==> config.mk <==
export PLATFORM = ihp-sg13g2
export DESIGN_NAME = dmem_controller
export DESIGN_NICKNAME = d
export VERILOG_FILES = /design/src/rtl/dmem_controller.sv
export SDC_FILE = /design/constraint.sdc
export NUM_CORES = 1
export LEC_CHECK = 0
export CORE_MARGIN = 17
export CORE_UTILIZATION = 43
export DETAILED_ROUTE_END_ITERATION = 12
export DONT_BUFFER_PORTS = 1
export SLEW_MARGIN = 10
export SYNTH_ARGS = -nofsm -noshare
export SYNTH_HDL_FRONTEND = slang
export SYNTH_SLANG_ARGS = --single-unit
==> constraint.sdc <==
create_clock -name clk -period 3.45 [get_ports clk]
set_clock_uncertainty 0.05 [all_clocks]
set_input_delay 0.69 -clock clk [delete_from_list [all_inputs] [get_ports clk]]
set_output_delay 0.69 -clock clk [all_outputs]
set_load 0.1 [all_outputs]
==> src/rtl/dmem_controller.sv <==
// Arbitrates NUM_CONSUMERS read/write requesters onto NUM_CHANNELS memory channels.
// Latency: grant 1 cycle after request, consumer ready 1 cycle after the memory pulse.
// Backpressure: a requester is held off until a channel is IDLE; lowest index wins.
module dmem_controller #(
    parameter int ADDR_BITS     = 8,
    parameter int DATA_BITS     = 8,
    parameter int NUM_CONSUMERS = 8,
    parameter int NUM_CHANNELS  = 2
) (
    input  logic                                     clk,
    input  logic                                     reset,

    input  logic [NUM_CONSUMERS-1:0]                 consumer_read_valid,
    input  logic [NUM_CONSUMERS-1:0][ADDR_BITS-1:0]  consumer_read_address,
    output logic [NUM_CONSUMERS-1:0]                 consumer_read_ready,
    output logic [NUM_CONSUMERS-1:0][DATA_BITS-1:0]  consumer_read_data,
    input  logic [NUM_CONSUMERS-1:0]                 consumer_write_valid,
    input  logic [NUM_CONSUMERS-1:0][ADDR_BITS-1:0]  consumer_write_address,
    input  logic [NUM_CONSUMERS-1:0][DATA_BITS-1:0]  consumer_write_data,
    output logic [NUM_CONSUMERS-1:0]                 consumer_write_ready,

    output logic [NUM_CHANNELS-1:0]                  mem_read_valid,
    output logic [NUM_CHANNELS-1:0][ADDR_BITS-1:0]   mem_read_address,
    input  logic [NUM_CHANNELS-1:0]                  mem_read_ready,
    input  logic [NUM_CHANNELS-1:0][DATA_BITS-1:0]   mem_read_data,
    output logic [NUM_CHANNELS-1:0]                  mem_write_valid,
    output logic [NUM_CHANNELS-1:0][ADDR_BITS-1:0]   mem_write_address,
    output logic [NUM_CHANNELS-1:0][DATA_BITS-1:0]   mem_write_data,
    input  logic [NUM_CHANNELS-1:0]                  mem_write_ready
);

    localparam int OWN_W = (NUM_CONSUMERS > 1) ? $clog2(NUM_CONSUMERS) : 1;

    typedef enum logic [1:0] {
        S_IDLE       = 2'd0,
        S_READ_WAIT  = 2'd1,
        S_WRITE_WAIT = 2'd2,
        S_RELAY      = 2'd3
    } state_t;

    state_t                                   state_q [NUM_CHANNELS];
    state_t                                   state_d [NUM_CHANNELS];
    logic [OWN_W-1:0]                         owner_q [NUM_CHANNELS];
    logic [OWN_W-1:0]                         owner_d [NUM_CHANNELS];
    logic [NUM_CHANNELS-1:0]                  is_wr_q, is_wr_d;
    logic [NUM_CONSUMERS-1:0]                 busy_q, busy_d;

    logic [NUM_CHANNELS-1:0]                  mem_read_valid_q, mem_read_valid_d;
    logic [NUM_CHANNELS-1:0][ADDR_BITS-1:0]   mem_read_address_q, mem_read_address_d;
    logic [NUM_CHANNELS-1:0]                  mem_write_valid_q, mem_write_valid_d;
    logic [NUM_CHANNELS-1:0][ADDR_BITS-1:0]   mem_write_address_q, mem_write_address_d;
    logic [NUM_CHANNELS-1:0][DATA_BITS-1:0]   mem_write_data_q, mem_write_data_d;
    logic [NUM_CONSUMERS-1:0]                 consumer_read_ready_q, consumer_read_ready_d;
    logic [NUM_CONSUMERS-1:0][DATA_BITS-1:0]  consumer_read_data_q, consumer_read_data_d;
    logic [NUM_CONSUMERS-1:0]                 consumer_write_ready_q, consumer_write_ready_d;

    // Grant scan scratch: claim accumulates consumers taken by lower channels this cycle.
    logic [NUM_CONSUMERS-1:0]                 claim;
    logic                                     found;
    logic [OWN_W-1:0]                         sel;
    logic                                     sel_wr;

    // Per-channel next state, evaluated in channel order so claims are visible downstream.
    always_comb begin
        state_d                = state_q;
        owner_d                = owner_q;
        is_wr_d                = is_wr_q;
        busy_d                 = busy_q;
        mem_read_valid_d       = mem_read_valid_q;
        mem_read_address_d     = mem_read_address_q;
        mem_write_valid_d      = mem_write_valid_q;
        mem_write_address_d    = mem_write_address_q;
        mem_write_data_d       = mem_write_data_q;
        consumer_read_ready_d  = consumer_read_ready_q;
        consumer_read_data_d   = consumer_read_data_q;
        consumer_write_ready_d = consumer_write_ready_q;
        claim                  = busy_q;
        found                  = 1'b0;
        sel                    = '0;
        sel_wr                 = 1'b0;

        for (int c = 0; c < NUM_CHANNELS; c++) begin
            found  = 1'b0;
            sel    = '0;
            sel_wr = 1'b0;
            case (state_q[c])
                S_IDLE: begin
                    for (int i = 0; i < NUM_CONSUMERS; i++) begin
                        if (!found && !claim[i] &&
                            (consumer_read_valid[i] || consumer_write_valid[i])) begin
                            found  = 1'b1;
                            sel    = OWN_W'(i);
                            // A read wins if a consumer illegally raises both.
                            sel_wr = !consumer_read_valid[i];
                        end
                    end
                    if (found) begin
                        claim[sel]  = 1'b1;
                        busy_d[sel] = 1'b1;
                        owner_d[c]  = sel;
                        is_wr_d[c]  = sel_wr;
                        if (sel_wr) begin
                            mem_write_valid_d[c]   = 1'b1;
                            mem_write_address_d[c] = consumer_write_address[sel];
                            mem_write_data_d[c]    = consumer_write_data[sel];
                            state_d[c]             = S_WRITE_WAIT;
                        end else begin
                            mem_read_valid_d[c]    = 1'b1;
                            mem_read_address_d[c]  = consumer_read_address[sel];
                            state_d[c]             = S_READ_WAIT;
                        end
                    end
                end
                S_READ_WAIT: begin
                    if (mem_read_ready[c]) begin
                        consumer_read_data_d[owner_q[c]]  = mem_read_data[c];
                        consumer_read_ready_d[owner_q[c]] = 1'b1;
                        mem_read_valid_d[c]               = 1'b0;
                        state_d[c]                        = S_RELAY;
                    end
                end
                S_WRITE_WAIT: begin
                    if (mem_write_ready[c]) begin
                        consumer_write_ready_d[owner_q[c]] = 1'b1;
                        mem_write_valid_d[c]               = 1'b0;
                        state_d[c]                         = S_RELAY;
                    end
                end
                default: begin
                    // Hold the handshake until the owner withdraws its request.
                    if (is_wr_q[c] ? !consumer_write_valid[owner_q[c]]
                                   : !consumer_read_valid[owner_q[c]]) begin
                        consumer_read_ready_d[owner_q[c]]  = 1'b0;
                        consumer_write_ready_d[owner_q[c]] = 1'b0;
                        busy_d[owner_q[c]]                 = 1'b0;
                        state_d[c]                         = S_IDLE;
                    end
                end
            endcase
        end
    end

    // State and output registers; reset abandons any in-flight memory access.
    always_ff @(posedge clk or negedge reset) begin
        if (!reset) begin
            for (int c = 0; c < NUM_CHANNELS; c++) begin
                state_q[c] <= S_IDLE;
                owner_q[c] <= '0;
            end
            is_wr_q                <= '0;
            busy_q                 <= '0;
            mem_read_valid_q       <= '0;
            mem_read_address_q     <= '0;
            mem_write_valid_q      <= '0;
            mem_write_address_q    <= '0;
            mem_write_data_q       <= '0;
            consumer_read_ready_q  <= '0;
            consumer_read_data_q   <= '0;
            consumer_write_ready_q <= '0;
        end else begin
            for (int c = 0; c < NUM_CHANNELS; c++) begin
                state_q[c] <= state_d[c];
                owner_q[c] <= owner_d[c];
            end
            is_wr_q                <= is_wr_d;
            busy_q                 <= busy_d;
            mem_read_valid_q       <= mem_read_valid_d;
            mem_read_address_q     <= mem_read_address_d;
            mem_write_valid_q      <= mem_write_valid_d;
            mem_write_address_q    <= mem_write_address_d;
            mem_write_data_q       <= mem_write_data_d;
            consumer_read_ready_q  <= consumer_read_ready_d;
            consumer_read_data_q   <= consumer_read_data_d;
            consumer_write_ready_q <= consumer_write_ready_d;
        end
    end

    assign mem_read_valid       = mem_read_valid_q;
    assign mem_read_address     = mem_read_address_q;
    assign mem_write_valid      = mem_write_valid_q;
    assign mem_write_address    = mem_write_address_q;
    assign mem_write_data       = mem_write_data_q;
    assign consumer_read_ready  = consumer_read_ready_q;
    assign consumer_read_data   = consumer_read_data_q;
    assign consumer_write_ready = consumer_write_ready_q;

endmodule

==> ihp-sg13g2_excerpts/config.mk <==
# Excerpt of ihp-sg13g2/config.mk
# A value set with ?= is a default, which the design's own settings replace.
export DONT_USE_CELLS += \
sg13g2_lgcp_1 \
sg13g2_sighold \
sg13g2_slgcp_1 \
sg13g2_dfrbp_2
export MIN_ROUTING_LAYER    ?= Metal2
export MAX_ROUTING_LAYER    ?= Metal5
==> ihp-sg13g2_excerpts/tech.lef <==
# Excerpt of ihp-sg13g2/lef/sg13g2_tech.lef
LAYER Metal1
  TYPE ROUTING ;
  DIRECTION HORIZONTAL ;
  PITCH 0.42 ;
  WIDTH 0.16 ;
END Metal1
LAYER Metal2
  TYPE ROUTING ;
  DIRECTION VERTICAL ;
  PITCH 0.48 ;
  WIDTH 0.20 ;
END Metal2
LAYER Metal3
  TYPE ROUTING ;
  DIRECTION HORIZONTAL ;
  PITCH 0.42 ;
  WIDTH 0.20 ;
END Metal3
LAYER Metal4
  TYPE ROUTING ;
  DIRECTION VERTICAL ;
  PITCH 0.48 ;
  WIDTH 0.20 ;
END Metal4
LAYER Metal5
  TYPE ROUTING ;
  DIRECTION HORIZONTAL ;
  PITCH 0.42 ;
  WIDTH 0.20 ;
END Metal5
# Excerpt of ihp-sg13g2/lef/sg13g2_stdcell.lef
SITE CoreSite
  CLASS CORE ;
  SIZE 0.48 BY 3.78 ;
END CoreSite
==> ihp-sg13g2_excerpts/setRC.tcl <==
# Excerpt of ihp-sg13g2/setRC.tcl
# kohm/um and pF/um, for estimates until the routed wires are extracted.
set_layer_rc -layer Metal2 -resistance 2.53519E-03 -capacitance 1.69121E-04
set_layer_rc -layer Metal3 -resistance 1.54329E-03 -capacitance 1.82832E-04
set_layer_rc -layer Metal4 -resistance 6.31424E-04 -capacitance 1.66454E-04
set_layer_rc -layer Metal5 -resistance 6.84051E-04 -capacitance 8.57431E-05
set_wire_rc -signal -resistance 2.07259E-03 -capacitance 1.73072E-04
set_wire_rc -clock -resistance 2.48603E-03 -capacitance 1.44812E-04
==> ihp-sg13g2_excerpts/cells.lib <==
/* An excerpt, not the whole library; the values are those that the flow read. It holds, for a
   selection of cell families, the type with the most total area after synthesis of run 1. Some
   cells of the worst setup path after layout of run 1 are included. Some of that path's arcs have
   their delay table, with only the index points near the path's slews and loads. Where several
   tables fit an arc's edges, the slowest sets its delay; tables that set no delay on this path are
   left out. Everything else is left out. */
/* ihp-sg13g2/lib/sg13g2_stdcell_typ_1p20V_25C.lib */
library (sg13g2_stdcell_typ_1p20V_25C) {
  delay_model : table_lookup;
  capacitive_load_unit (1,pf);
  leakage_power_unit : "1pW";
  time_unit : "1ns";
  voltage_unit : "1V";
  input_threshold_pct_fall : 50;
  input_threshold_pct_rise : 50;
  nom_temperature : 25;
  nom_voltage : 1.2;
  output_threshold_pct_fall : 50;
  output_threshold_pct_rise : 50;
  slew_lower_threshold_pct_fall : 20;
  slew_lower_threshold_pct_rise : 20;
  slew_upper_threshold_pct_fall : 80;
  slew_upper_threshold_pct_rise : 80;
  operating_conditions (sg13g2_stdcell_typ_1p20V_25C) {
    process : 1;
    temperature : 25;
    voltage : 1.2;
  }
  lu_table_template (TIMING_DELAY_7x7ds1) {
    variable_1 : input_net_transition;
    variable_2 : total_output_net_capacitance;
  }
  cell (sg13g2_a21oi_1) {
    area : 9.072;
    cell_leakage_power : 114.477;
    pin (Y) {
      direction : "output";
      function : "!((A1*A2)+B1)";
      max_capacitance : 0.3;
      timing () {
        related_pin : "B1";
        timing_sense : negative_unate;
        timing_type : combinational;
        when : "(A1 * !A2)";
        cell_rise (TIMING_DELAY_7x7ds1) {
          index_1 ("0.0186, 0.0966");
          index_2 ("0.001, 0.0234");
          values ( \
            "0.0442518, 0.177882", \
            "0.0714742, 0.213119" \
          );
        }
      }
    }
    pin (A1) {
      direction : "input";
      capacitance : 0.00301392;
      rise_capacitance : 0.00298592;
      fall_capacitance : 0.00304192;
    }
    pin (A2) {
      direction : "input";
      capacitance : 0.00304949;
      rise_capacitance : 0.00309582;
      fall_capacitance : 0.00300316;
    }
    pin (B1) {
      direction : "input";
      capacitance : 0.00287829;
      rise_capacitance : 0.0029488;
      fall_capacitance : 0.00280779;
    }
  }
  cell (sg13g2_a221oi_1) {
    area : 14.5152;
    pin (Y) {
      direction : "output";
      function : "!((A1*A2)+(B1*B2)+C1)";
      max_capacitance : 0.3;
      timing () {
        related_pin : "A2";
        timing_sense : negative_unate;
        timing_type : combinational;
        when : "(A1 * B1 * !B2 * !C1)";
        cell_rise (TIMING_DELAY_7x7ds1) {
          index_1 ("0.0966, 0.174");
          index_2 ("0.001, 0.0234, 0.039");
          values ( \
            "0.148888, 0.349803, 0.48724", \
            "0.16945, 0.373222, 0.510878" \
          );
        }
      }
    }
    pin (A1) {
      direction : "input";
      capacitance : 0.00296655;
      rise_capacitance : 0.00294125;
      fall_capacitance : 0.00299185;
    }
    pin (A2) {
      direction : "input";
      capacitance : 0.00300247;
      rise_capacitance : 0.00305076;
      fall_capacitance : 0.00295419;
    }
    pin (B1) {
      direction : "input";
      capacitance : 0.00292453;
      rise_capacitance : 0.00291621;
      fall_capacitance : 0.00293285;
    }
    pin (B2) {
      direction : "input";
      capacitance : 0.00302059;
      rise_capacitance : 0.00308525;
      fall_capacitance : 0.00295594;
    }
    pin (C1) {
      direction : "input";
      capacitance : 0.0028559;
      rise_capacitance : 0.00293337;
      fall_capacitance : 0.00277843;
    }
  }
  cell (sg13g2_a22oi_1) {
    area : 10.8486;
    pin (Y) {
      direction : "output";
      function : "!((A1*A2)+(B1*B2))";
      max_capacitance : 0.3;
      timing () {
        related_pin : "A2";
        timing_sense : negative_unate;
        timing_type : combinational;
        when : "(A1 * B1)";
        cell_fall (TIMING_DELAY_7x7ds1) {
          index_1 ("0.0966, 0.174");
          index_2 ("0.001, 0.0234");
          values ( \
            "0.0785711, 0.180684", \
            "0.0991092, 0.213344" \
          );
        }
      }
    }
    pin (A1) {
      direction : "input";
      capacitance : 0.00310361;
      rise_capacitance : 0.00308057;
      fall_capacitance : 0.00312665;
    }
    pin (A2) {
      direction : "input";
      capacitance : 0.00309569;
      rise_capacitance : 0.00314706;
      fall_capacitance : 0.00304433;
    }
    pin (B1) {
      direction : "input";
      capacitance : 0.00303787;
      rise_capacitance : 0.00317505;
      fall_capacitance : 0.0029007;
    }
    pin (B2) {
      direction : "input";
      capacitance : 0.00301539;
      rise_capacitance : 0.00307879;
      fall_capacitance : 0.002952;
    }
  }
  cell (sg13g2_buf_1) {
    area : 7.2576;
    pin (X) {
      direction : "output";
      function : "A";
      max_capacitance : 0.3;
      timing () {
        related_pin : "A";
        timing_sense : positive_unate;
        timing_type : combinational;
        cell_rise (TIMING_DELAY_7x7ds1) {
          index_1 ("0.0186, 0.0966, 0.174, 0.3294, 0.6408");
          index_2 ("0.001, 0.0234, 0.039, 0.0648");
          values ( \
            "0.0497009, 0.115315, 0.158891, 0.230819", \
            "0.0829743, 0.149228, 0.192875, 0.26469", \
            "0.103788, 0.170779, 0.214343, 0.286279", \
            "0.132908, 0.202704, 0.246186, 0.317797", \
            "0.172056, 0.249008, 0.292117, 0.363637" \
          );
        }
      }
    }
    pin (A) {
      direction : "input";
      capacitance : 0.00226339;
      rise_capacitance : 0.00229273;
      fall_capacitance : 0.00223405;
    }
  }
  cell (sg13g2_dfrbpq_1) {
    area : 48.9888;
    cell_leakage_power : 510.516;
    pin (Q) {
      direction : "output";
      function : "IQ";
      max_capacitance : 0.3;
    }
    pin (CLK) {
      direction : "input";
      capacitance : 0.00276968;
      rise_capacitance : 0.00296935;
      fall_capacitance : 0.00253673;
    }
    pin (D) {
      direction : "input";
      capacitance : 0.00141962;
      rise_capacitance : 0.00140953;
      fall_capacitance : 0.00142972;
    }
    pin (RESET_B) {
      direction : "input";
      capacitance : 0.00508666;
      rise_capacitance : 0.00509659;
      fall_capacitance : 0.00507838;
    }
    ff (IQ,IQN) {
      clear : "RESET_B'";
      clocked_on : "CLK";
      next_state : "D";
    }
  }
  cell (sg13g2_inv_1) {
    area : 5.4432;
    cell_leakage_power : 63.0032;
    pin (Y) {
      direction : "output";
      function : "!(A)";
      max_capacitance : 0.3;
    }
    pin (A) {
      direction : "input";
      capacitance : 0.00286745;
      rise_capacitance : 0.0029192;
      fall_capacitance : 0.00281571;
    }
  }
  cell (sg13g2_nor4_1) {
    area : 10.8864;
    pin (Y) {
      direction : "output";
      function : "!(A+B+C+D)";
      max_capacitance : 0.3;
      timing () {
        related_pin : "B";
        timing_sense : negative_unate;
        timing_type : combinational;
        cell_fall (TIMING_DELAY_7x7ds1) {
          index_1 ("0.0966, 0.174");
          index_2 ("0.001, 0.0234");
          values ( \
            "0.0628627, 0.130771", \
            "0.0823981, 0.167724" \
          );
        }
      }
    }
    pin (A) {
      direction : "input";
      capacitance : 0.00298675;
      rise_capacitance : 0.0029524;
      fall_capacitance : 0.00302109;
    }
    pin (B) {
      direction : "input";
      capacitance : 0.003003;
      rise_capacitance : 0.00299387;
      fall_capacitance : 0.00301212;
    }
    pin (C) {
      direction : "input";
      capacitance : 0.00297233;
      rise_capacitance : 0.00298617;
      fall_capacitance : 0.00295848;
    }
    pin (D) {
      direction : "input";
      capacitance : 0.00283259;
      rise_capacitance : 0.00292446;
      fall_capacitance : 0.00274073;
    }
  }
  cell (sg13g2_o21ai_1) {
    area : 9.072;
    cell_leakage_power : 126.64;
    pin (Y) {
      direction : "output";
      function : "!((A1+A2)*B1)";
      max_capacitance : 0.3;
      timing () {
        related_pin : "A2";
        timing_sense : negative_unate;
        timing_type : combinational;
        cell_rise (TIMING_DELAY_7x7ds1) {
          index_1 ("0.0186, 0.0966");
          index_2 ("0.001, 0.0234, 0.039");
          values ( \
            "0.0584838, 0.216364, 0.323736", \
            "0.0878974, 0.251992, 0.359716" \
          );
        }
      }
    }
    pin (A1) {
      direction : "input";
      capacitance : 0.00337155;
      rise_capacitance : 0.00346418;
      fall_capacitance : 0.00327892;
    }
    pin (A2) {
      direction : "input";
      capacitance : 0.0033406;
      rise_capacitance : 0.00352754;
      fall_capacitance : 0.00315366;
    }
    pin (B1) {
      direction : "input";
      capacitance : 0.00320963;
      rise_capacitance : 0.00329962;
      fall_capacitance : 0.00311964;
    }
  }
  cell (sg13g2_or2_1) {
    area : 9.072;
    pin (X) {
      direction : "output";
      function : "(A+B)";
      max_capacitance : 0.3;
      timing () {
        related_pin : "A";
        timing_sense : positive_unate;
        timing_type : combinational;
        cell_fall (TIMING_DELAY_7x7ds1) {
          index_1 ("0.0186, 0.0966, 0.174");
          index_2 ("0.0234, 0.039, 0.0648");
          values ( \
            "0.157376, 0.193404, 0.251186", \
            "0.187558, 0.223618, 0.281505", \
            "0.209748, 0.246085, 0.304107" \
          );
        }
      }
    }
    pin (A) {
      direction : "input";
      capacitance : 0.00246875;
      rise_capacitance : 0.0024593;
      fall_capacitance : 0.00247819;
    }
    pin (B) {
      direction : "input";
      capacitance : 0.00229712;
      rise_capacitance : 0.00234896;
      fall_capacitance : 0.00224527;
    }
  }
}
After elaboration in Yosys (flattened, before gate mapping)
Cells that the tools add are included.

Add/sub/neg operators: 0. Divide/modulo/power cells: 0. Reductions and logical operators: 110. Bitwise gates (word level): 16. Multipliers: 0. Mux-type cells: 153. Equal/unequal tests: 14. Order comparisons: 8. Shifts and indexed selects: 0.

Operator list (number): 64-bit two-way mux (4); 8-bit two-way mux (21); 8-bit binary-select mux with 3-bit select (6); 64-bit bitwise mux (2); 8-bit one-hot mux with 2 select lines (6); 1-bit two-way mux (74); 8-bit AND (6); 8-bit demux with 3-bit select (2); 8-bit bitwise OR (6); 1-bit zero test (42); 3-bit two-way mux (14); 1-bit logical AND (34); 4-bit AND reduction (6); 2-bit two-way mux (10); 2-bit inequality test (second input constant) (9); 3-bit by 4-bit < comparator with 1-bit output (second input constant) (4); 8-bit NOT (2); 1-bit binary-select mux with 3-bit select (4); 1-bit demux with 3-bit select (4); 3-bit by 1-bit greater-or-equal comparator with 1-bit output (second input constant) (4); 2-bit one-hot mux with 3 select lines (2); 3-bit AND reduction (4); 2-bit OR reduction (6); 1-bit logical OR (8); other kinds (9) (21).

Register bits: 152. Bits in read-only memories: 0. Memories: 0. Latch bits: 0. Bits in writable memories: 0. Output and inout bits: 132.

Depth between registers and ports, before layout
Gate-level depths: netlist of run 1.

Depth in word-level cells: 92. Gate-level depth with buffers: 15. Mapped depth without buffers: 9.

Worst setup path after synthesis of run 1
Ideal clock, no wire load.

Kind: input to register. From: input consumer_read_valid[1]. To: register mem_write_address_q (netlist bit mem_write_address[12]). Slack: 1.050 ns. Data required time: 3.278 ns. Data arrival time: 2.228 ns. Cell stages on the path: 14. Library setup time: 0.122 ns. Path buffers: 5. Cell sequence: or2_1 -> buf_4 -> a221oi_1 -> buf_8 -> and2_1 -> buf_2 -> mux2_1 -> nor3_1 -> a21oi_2 -> a21o_1 -> buf_4 -> buf_4 -> nand2_1 -> o21ai_1.

Word-level cells in the longest chain between the ends: 82.

RTL lines: from (decl) (line 13) `input logic [NUM_CONSUMERS-1:0] consumer_read_valid,`; 1-bit logical OR (line 90) `(consumer_read_valid[i] || consumer_write_valid[i])) begin`; 1-bit logical AND (line 89) `if (!found && !claim[i] &&`; 1-bit two-way mux (line 89); 1-bit two-way mux (line 86) `case (state_q[c])`; 1-bit zero test (line 89); 1-bit logical AND (2 in series) (line 89); 1-bit two-way mux (line 89); 1-bit two-way mux (line 86); (+64 left out); 1-bit two-way mux (line 89); 1-bit two-way mux (line 86); 1-bit zero test (line 89); 1-bit logical AND (2 in series) (line 89); 3-bit two-way mux (line 89); 3-bit two-way mux (line 86); 8-bit binary-select mux with 3-bit select (line 104) `mem_write_address_d[c] = consumer_write_address[sel];`; 8-bit two-way mux (implied by the code) (line 104); to (signal assigned) (line 170) `mem_write_address_q <= mem_write_address_d;`; to (decl) (line 51) `logic [NUM_CHANNELS-1:0][ADDR_BITS-1:0] mem_write_address_q, mem_write_address_d;`.

Several ways; a longest one is shown, not always the timed one. The select of a mux whose other input is x is not followed. A chain may end at the register's enable or synchronous reset.

Final worst setup path of run 1
From: input consumer_read_valid[1]. To: register mem_read_address_q (netlist bit mem_read_address[9]).

Word-level cells in the longest chain between the ends: 82.

RTL lines: 1-bit logical OR (line 90); 1-bit logical AND (line 89); 1-bit two-way mux (line 89); 1-bit two-way mux (line 86); 1-bit zero test (line 89); 1-bit logical AND (2 in series) (line 89); 1-bit two-way mux (line 89); 1-bit two-way mux (line 86); (+64 left out); 1-bit two-way mux (line 89); 1-bit two-way mux (line 86); 1-bit zero test (line 89); 1-bit logical AND (2 in series) (line 89); 3-bit two-way mux / 1-bit two-way mux (equally long branches) (line 89); 3-bit two-way mux / 1-bit two-way mux (equally long branches) (line 86); 8-bit binary-select mux with 3-bit select / 1-bit NOT (equally long branches); 8-bit two-way mux (implied by the code) / 3-bit AND reduction (equally long branches); to (signal assigned) (line 168) `mem_read_address_q <= mem_read_address_d;`; to (decl) (line 49) `logic [NUM_CHANNELS-1:0][ADDR_BITS-1:0] mem_read_address_q, mem_read_address_d;`.

Several ways; a longest one is shown, not always the timed one. The select of a mux whose other input is x is not followed.

Use of the excerpt's cells after synthesis of run 1
Cells by type: dfrbpq_1 (number 152, total area 7446.3 µm²); a21oi_1 (number 215, total area 1950.5 µm²); o21ai_1 (number 152, total area 1378.9 µm²); a22oi_1 (number 120, total area 1301.8 µm²); inv_1 (number 204, total area 1110.4 µm²); buf_1 (number 100, total area 725.8 µm²); a221oi_1 (number 45, total area 653.2 µm²); nor4_1 (number 31, total area 337.5 µm²); or2_1 (number 17, total area 154.2 µm²); other types (26) (number 637, total area 6374.0 µm²); all cells (number 1673, total area 21432.6 µm²).

Worst setup path after layout of run 1, arc by arc
With extracted wires. A load is pins plus wire; the timer also models wire resistance, so a delay can differ from the table's value at that load.

Kind: input to register. Input arrival: 0.6900 ns.

Arcs: or2_1 (timing arc A->X, transitions fall->fall, wire delay to the input 0.0004 ns, slew at the input 0.0008 ns, fanout 7, load 0.0291 pF, cell delay 0.1634 ns, arrival at the output 0.8538 ns); a221oi_1 (timing arc A2->Y, transitions fall->rise, wire delay to the input 0.0004 ns, slew at the input 0.1015 ns, fanout 4, load 0.0238 pF, cell delay 0.3546 ns, arrival at the output 1.2088 ns); buf_1 (timing arc A->X, transitions rise->rise, wire delay to the input 0.0004 ns, slew at the input 0.3504 ns, fanout 7, load 0.0387 pF, cell delay 0.2482 ns, arrival at the output 1.4574 ns); a22oi_1 (timing arc A1->Y, transitions rise->fall, wire delay to the input 0.0005 ns, slew at the input 0.1642 ns, fanout 6, load 0.0375 pF, cell delay 0.2749 ns, arrival at the output 1.7328 ns); nor3_2 (timing arc A->Y, transitions fall->rise, wire delay to the input 0.0005 ns, slew at the input 0.2417 ns, fanout 8, load 0.0400 pF, cell delay 0.3070 ns, arrival at the output 2.0403 ns); buf_1 (timing arc A->X, transitions rise->rise, wire delay to the input 0.0008 ns, slew at the input 0.2865 ns, fanout 8, load 0.0310 pF, cell delay 0.2149 ns, arrival at the output 2.2561 ns); buf_1 (timing arc A->X, transitions rise->rise, wire delay to the input 0.0005 ns, slew at the input 0.1334 ns, fanout 5, load 0.0206 pF, cell delay 0.1511 ns, arrival at the output 2.4076 ns); buf_1 (timing arc A->X, transitions rise->rise, wire delay to the input 0.0001 ns, slew at the input 0.0923 ns, fanout 8, load 0.0355 pF, cell delay 0.1808 ns, arrival at the output 2.5886 ns); nor4_1 (timing arc B->Y, transitions rise->fall, wire delay to the input 0.0005 ns, slew at the input 0.1502 ns, fanout 1, load 0.0074 pF, cell delay 0.0991 ns, arrival at the output 2.6882 ns); a21oi_1 (timing arc B1->Y, transitions fall->rise, wire delay to the input 0.0001 ns, slew at the input 0.0635 ns, fanout 1, load 0.0082 pF, cell delay 0.1046 ns, arrival at the output 2.7929 ns); a22oi_1 (timing arc A2->Y, transitions rise->fall, wire delay to the input 0.0001 ns, slew at the input 0.0967 ns, fanout 1, load 0.0067 pF, cell delay 0.1047 ns, arrival at the output 2.8977 ns); o21ai_1 (timing arc A2->Y, transitions fall->rise, wire delay to the input 0.0001 ns, slew at the input 0.0796 ns, fanout 1, load 0.0019 pF, cell delay 0.0883 ns, arrival at the output 2.9861 ns).

Data arrival time: 2.9861 ns. Data required time: 3.6404 ns. Slack: 0.6542 ns.

==> run metrics, run 1 <==
Die Y approximately 260 um; I/O pin cnt 362; final RePlAce weighted congestion between 0.6 and 0.7; post-route minimum period around 2800 ps; Reg2Reg Setup Slack 810 ps; row cnt 58; ant diodes 0; Tcrit/Tclk final approximately four fifths; final hold vios 0; LEAKAGE about 1700 nW; Yosys reg bits about 150; Min-Delay Path Class reg2reg; drt first-iter violations roughly 1,100; tap cells 0; synthesized cell area about 21,000 um^2; final core area utilization ~46%; top cell type's share of synthesized area around a third; drt drc 0; RSZ-0062 raised after global routing no; min-delay src owner_q[1]; top cells by area, synth dfrbpq_1, a21oi_1, o21ai_1, a22oi_1, inv_1; Reg clk slew, reported paths 30 ps; sequential area share after synthesis roughly a third; Die Wd around 260 um; worst stage delay on the critical path about 350 ps; hold path endpoint owner_q[1]; fmax 358 MHz; slowest stage cell, crit path a221oi_1; die area roughly 66,000 um^2; number of fill cells ~3,000; Top FF cell, synth dfrbpq_1; Max Fanout on Critical Path 8; setup TNS 0 ps; Vias 12,500; dpl hpwl 50.9 mm; Net Count, Synth about 1,900; Worst EP required approximately 3600 ps; drt first pass iters 5; syn_area_per_cell roughly 13 um^2; Synth top cells by count a21oi_1, inv_1, dfrbpq_1, o21ai_1, nor2_1; hold depth 2; share of cells above drive strength 1 between 3 and 4%; maximum number of pins on one net before global-route repair 153; VDD IR-drop max 10,100 uV; post-route ant nets 0; Register Area 7450 um^2; starting density of the core between 40% and 50%; cts hold-fix bufs 0; Root Buffer buf_8; Setup CP Type in2reg; Mapped Cells roughly 1,700; Slew @ Worst Pin between 600 and 700 ps; CTS Buffer Depth 3; FF-to-FF Start busy_q[1]; Layout area overhead 5.16%; Worst-Skew Late Latency ~380 ps; Slew Limit Fails 0; Arr. time, crit path 2990 ps; worst r2r dst mem_read_address[9]; final net count approximately 2,000; max-cap violation count 0; top-count cell post-synth a21oi_1; first-pass GRT wire length 91.7 mm; htree depth 5; Final setup viols 0; Tot GR Track Use between 10% and 20%; clock sink total 152; initial antenna violation count 0; post-synth cell types 35; critical path launch point type primary input; status finished, violations left; DRT Wirelength between 60 and 70 mm; drt via density a little over 7; multi-input logic area between 10,000 and 15,000 um^2; Resized cells post-CTS 0; pwr dens 496 nW/um^2; crit path cell chain or2_1 -> a221oi_1 -> buf_1 -> a22oi_1 -> nor3_2 -> buf_1 -> buf_1 -> buf_1 -> nor4_1 -> a21oi_1 -> a22oi_1 -> o21ai_1; WL/cell about 37 um; max-fanout violation count 1; failing checks max-fanout violations; r2r worst-path depth 12; Synth area leader dfrbpq_1; Port Buffers 0; vias in the first global route between 10,000 and 15,000; YS warnings 1; Slew headroom between 70% and 80%; crit end category flop; CTS tree built; CORE AREA around 49,000 um^2; Post-CTS Setup Inserts 0; CP most frequent cell buf_1; CTS Buf Count 49; grt total ovfl 0
[kinds of logic (layout without fill, tap and decap cells)]
family / count (synthesis) / in the layout / share of synthesized area (%)
buffers and inverters: 364 / 420 / 12.8
muxes: 57 / 57 / 4.92
and+or+nand+nor: 545 / 545 / 21.5
AOI/OAI and AO/OA: 549 / 549 / 25.7
DFF: 152 / 152 / 34.7
xor gates and xnor gates: 6 / 6 / 0.406
[power breakdown]
| group | internal (mW) | switching, mW | total (mW) |
|---|---|---|---|
| clock | 1.38 | 0.668 | 2.05 |
| combinational | 1.38 | 2.04 | 3.42 |
| sequential | 3.34 | 2.36 | 5.70 |
| total | 6.11 | 5.07 | 11.2 |
[flip-flops by register name, indices dropped and copies added (netlist names), 4 cells and up]
name / flops
busy_q: 8
consumer_read_data: 64
mem_write_data: 16
owner_q: 6
consumer_read_ready: 8
consumer_write_ready: 8
mem_write_address: 16
mem_read_address: 16
state_q: 4
[placed cells by master, fill, tap and decap left out, drive strengths merged, types with 8 or more instances in the layout]
master,count
or2,17
a21oi,218
buf,208
and3,8
nand3,14
nand2,137
o21ai,152
nor4,31
dfrbpq,152
and2,36
a22oi,120
a21o,14
inv,212
nand2b,14
nor3,65
nor2b,69
a221oi,45
nor2,141
mux2,56
[per-layer routing]
| metal | share of wire, % | routed length (um) | track usage [%] |
|---|---|---|---|
| Metal2 | 44 | 28300 | 27.6 |
| Metal3 | 49 | 31100 | 21.2 |
| Metal4 | 6.7 | 4250 | 0.993 |
| Metal5 | 0.32 | 202 | 0 |
[critical path, delay by kind of cell]
kind	cells	cell delay, ps
AO/OA/AOI/OAI	5	910
buffers and inverters	4	790
AND/OR/NAND/NOR	3	570
[worst max-delay path by stage]
stage / from / endpoint / slack, ps / depth (start not counted)
floorplan: consumer_read_valid[1] / mem_write_address[12] / 1050 / 14
global placement: consumer_read_valid[1] / mem_read_address[11] / 550 / 12
detailed placement: consumer_read_valid[1] / mem_read_address[9] / 390 / 12
CTS: consumer_read_valid[1] / mem_read_address[9] / 780 / 12
global route: consumer_read_valid[1] / mem_read_address[9] / 530 / 12
finish: consumer_read_valid[1] / mem_read_address[9] / 650 / 12
[layout make-up]
type,count,share of cell area [%]
multi-input combinational,1157,49.9
clock buffer,49,6.67
timing repair buffer,159,5.26
clock inverter,8,0.193
inverter,204,4.93
sequential,152,33.0
[per-stage QoR]
stage	instance area [um^2]	hold slack (ps)	total power [mW]	setup slack [ps]	instances
finish	22500	281	11.2	654	1729
global route	22500	293	11.7	532	1729
CTS	22500	282	11.1	781	1729
detailed placement	21000	267	9.06	387	1672
global placement	21000	252	8.99	546	1672
floorplan	21400	232	8.28	1050	1673
No activity file was read; power rests on OpenSTA's default activity.
==> inputs of run 2 (changes only) <==
Clock period 3.45 ns to 2.89 ns, I/O delays scaled along.
==> run 2 against run 1 <==
  * The flow still finishes with violations (max-fanout violations)
  * Die area unchanged
  * Sequential share of layout area is 0.31 points lower
  * Setup slack lost 290 ps
  * First-iteration DRC count is 15% higher
  * Flip-flop and latch count stayed put
  * Final cell count grew 1.2%
  * Non-clock buffer count increased by 20
  * Largest cell class unchanged
  * Largest power group unchanged
==> run metrics, run 2 (synthesis gave the netlist of run 1 again) <==
status finished, violations left; failing checks max-fanout violations; total power 13.4 mW (+20%); RSZ-0062 raised after global routing no; drt first-iter violations 1,205 (+15%); placed insts 1,692 (+1.2%); Max Fanout on Critical Path 8 (unchanged); worst stage delay on the critical path 300 ps (-50 ps); Min-Delay Path Class in2reg; drt drc 0 (unchanged); slowest stage cell, crit path and3_1; first-pass GRT wire length 92.8 mm (+1.2%); maximum number of pins on one net before global-route repair 153 (unchanged); placed instance area 21,200 um^2 (+1.0%); drt via density 7.25 (+0.65%); final core area utilization 46.6% (+0.43 points); post-route design area 22,800 um^2 (+0.93%); max-cap violation count 0 (unchanged); htree depth 5 (unchanged); Vias 12,700 (+1.8%); max reg flops 64 (unchanged); WL/cell 36.7 um (-0.72%); setup TNS 0 ps (unchanged); Worst EP required 3080 ps (-560 ps); dpl hpwl 51.3 mm (+0.68%); Tcrit/Tclk final between 80% and 90%; FF-to-FF Start state_q[2]; share of cells above drive strength 1 4.52% (+0.76 points); max-fanout violation count 1 (unchanged); most common cell after layout, fill and taps aside a21oi_1; most frequent cells in the layout a21oi_1, inv_1, buf_1; Reg2Reg Setup Slack 380 ps (-430 ps); starting density of the core 43.9% (unchanged); Post-CTS Setup Inserts 0 (unchanged); Non-Filler Instances 1,749 (+1.2%); Resized cells post-CTS 0 (unchanged); r2r worst-path depth 13 (+1); Final setup viols 0 (unchanged); Reg clk slew, reported paths 30 ps (about the same); VDD IR-drop max 8530 uV (-16%); row cnt 58 (unchanged); fmax between 300 and 400 MHz; Crit. path cell count 13 (+1); cts hold-fix bufs 0 (unchanged); DRT Wirelength 64.1 mm (+0.43%); Slew @ Worst Pin 765 ps (+89.1 ps); worst r2r dst mem_write_address[8]; clock sink total 152 (unchanged); critical path capture point mem_write_address[8]; vias in the first global route 12,100 (+2.7%); Largest delay share family, worst path buffers and inverters; Die Y 257 um (unchanged); CTS tree built; CTS Buf Count 49 (unchanged); initial antenna violation count 0 (unchanged); Die Wd 257 um (unchanged); Tot GR Track Use 12.4% (+0.081 points); pwr dens 590 nW/um^2 (+19%); crit end category flop; tap cells 0 (unchanged); ant diodes 0 (unchanged); Layout area overhead 6.14%; critical path launch point type primary input; crit path cell chain or2_1 -> a221oi_1 -> buf_1 -> buf_1 -> nand2_2 -> o21ai_1 -> and3_1 -> buf_2 -> or2_1 -> buf_1 -> a21oi_1 -> a22oi_1 -> o21ai_1; post-route ant nets 0 (unchanged); I/O pin cnt 362 (unchanged); grt total ovfl 0 (unchanged); CTS Buffer Depth 3 (unchanged); CP Launch Point consumer_read_valid[1]; Worst-Skew Late Latency 370 ps (about the same); post-route minimum period around 2500 ps; Arr. time, crit path 2710 ps (-280 ps); WP buf/inv 4 (unchanged); CP most frequent cell buf_1; Port Buffers 0 (unchanged); Setup CP Type in2reg; final RePlAce weighted congestion 0.647 (-0.71%); CORE AREA 48,800 um^2 (unchanged); Slew headroom 69.5% (-3.6 points); drt first pass iters 5 (unchanged); LEAKAGE 1720 nW (-0.81%); final net count 1,973 (+1.0%); Slew Limit Fails 0 (unchanged); Root Buffer buf_8; final hold vios 0 (unchanged); die area 66,200 um^2 (unchanged)
run 2: routing by layer:
metal	global-route usage, %	vias to the layer above	routed length (um)
Metal1	-	5995	-
Metal2	27.6	5996	27700
Metal3	21.5	681	31400
Metal4	1.03	16	4850
Metal5	0	-	137
run 2: layout make-up:
type | count | area (um^2)
Multi-Input combinational cell | 1157 | 11300
Sequential cell | 152 | 7450
Fill cell | 3034 | 26100
Inverter | 204 | 1110
Clock buffer | 49 | 1500
Clock inverter | 8 | 43.5
Timing Repair Buffer | 179 | 1400
run 2: where the power goes:
group	internal [mW]	total, mW	switching, mW
sequential	3.99	6.82	2.83
clock	1.65	2.44	0.785
combinational	1.71	4.16	2.46
run 2: worst min-delay path by stage:
stage	startpoint	cells past startpoint	slack, ps	to
floorplan	is_wr_q[1]	2	230	is_wr_q[1]
global placement	owner_q[1]	2	260	owner_q[1]
detailed placement	owner_q[1]	2	280	owner_q[1]
CTS	mem_read_data[10]	2	220	consumer_read_data[34]
global route	mem_read_data[10]	2	200	consumer_read_data[34]
finish	mem_read_data[14]	2	250	consumer_read_data[46]
run 2: through the flow:
| step | hold slack [ps] | worst slack [ps] |
|---|---|---|
| detailed placement | 285 | 50.6 |
| floorplan | 232 | 602 |
| finish | 248 | 366 |
| CTS | 215 | 422 |
| global placement | 265 | 158 |
| global route | 203 | 195 |
run 2: worst register-to-register path, stage delays in order, from the launching register on:
cell and delay (ps):
dfrbpq_1 250, or2_1 170, a221oi_1 100, buf_1 190, buf_1 180, nand2_2 100
o21ai_1 200, and3_1 300, buf_2 180, or2_1 150, buf_1 200, a21oi_1 120
a22oi_1 110, o21ai_1 60
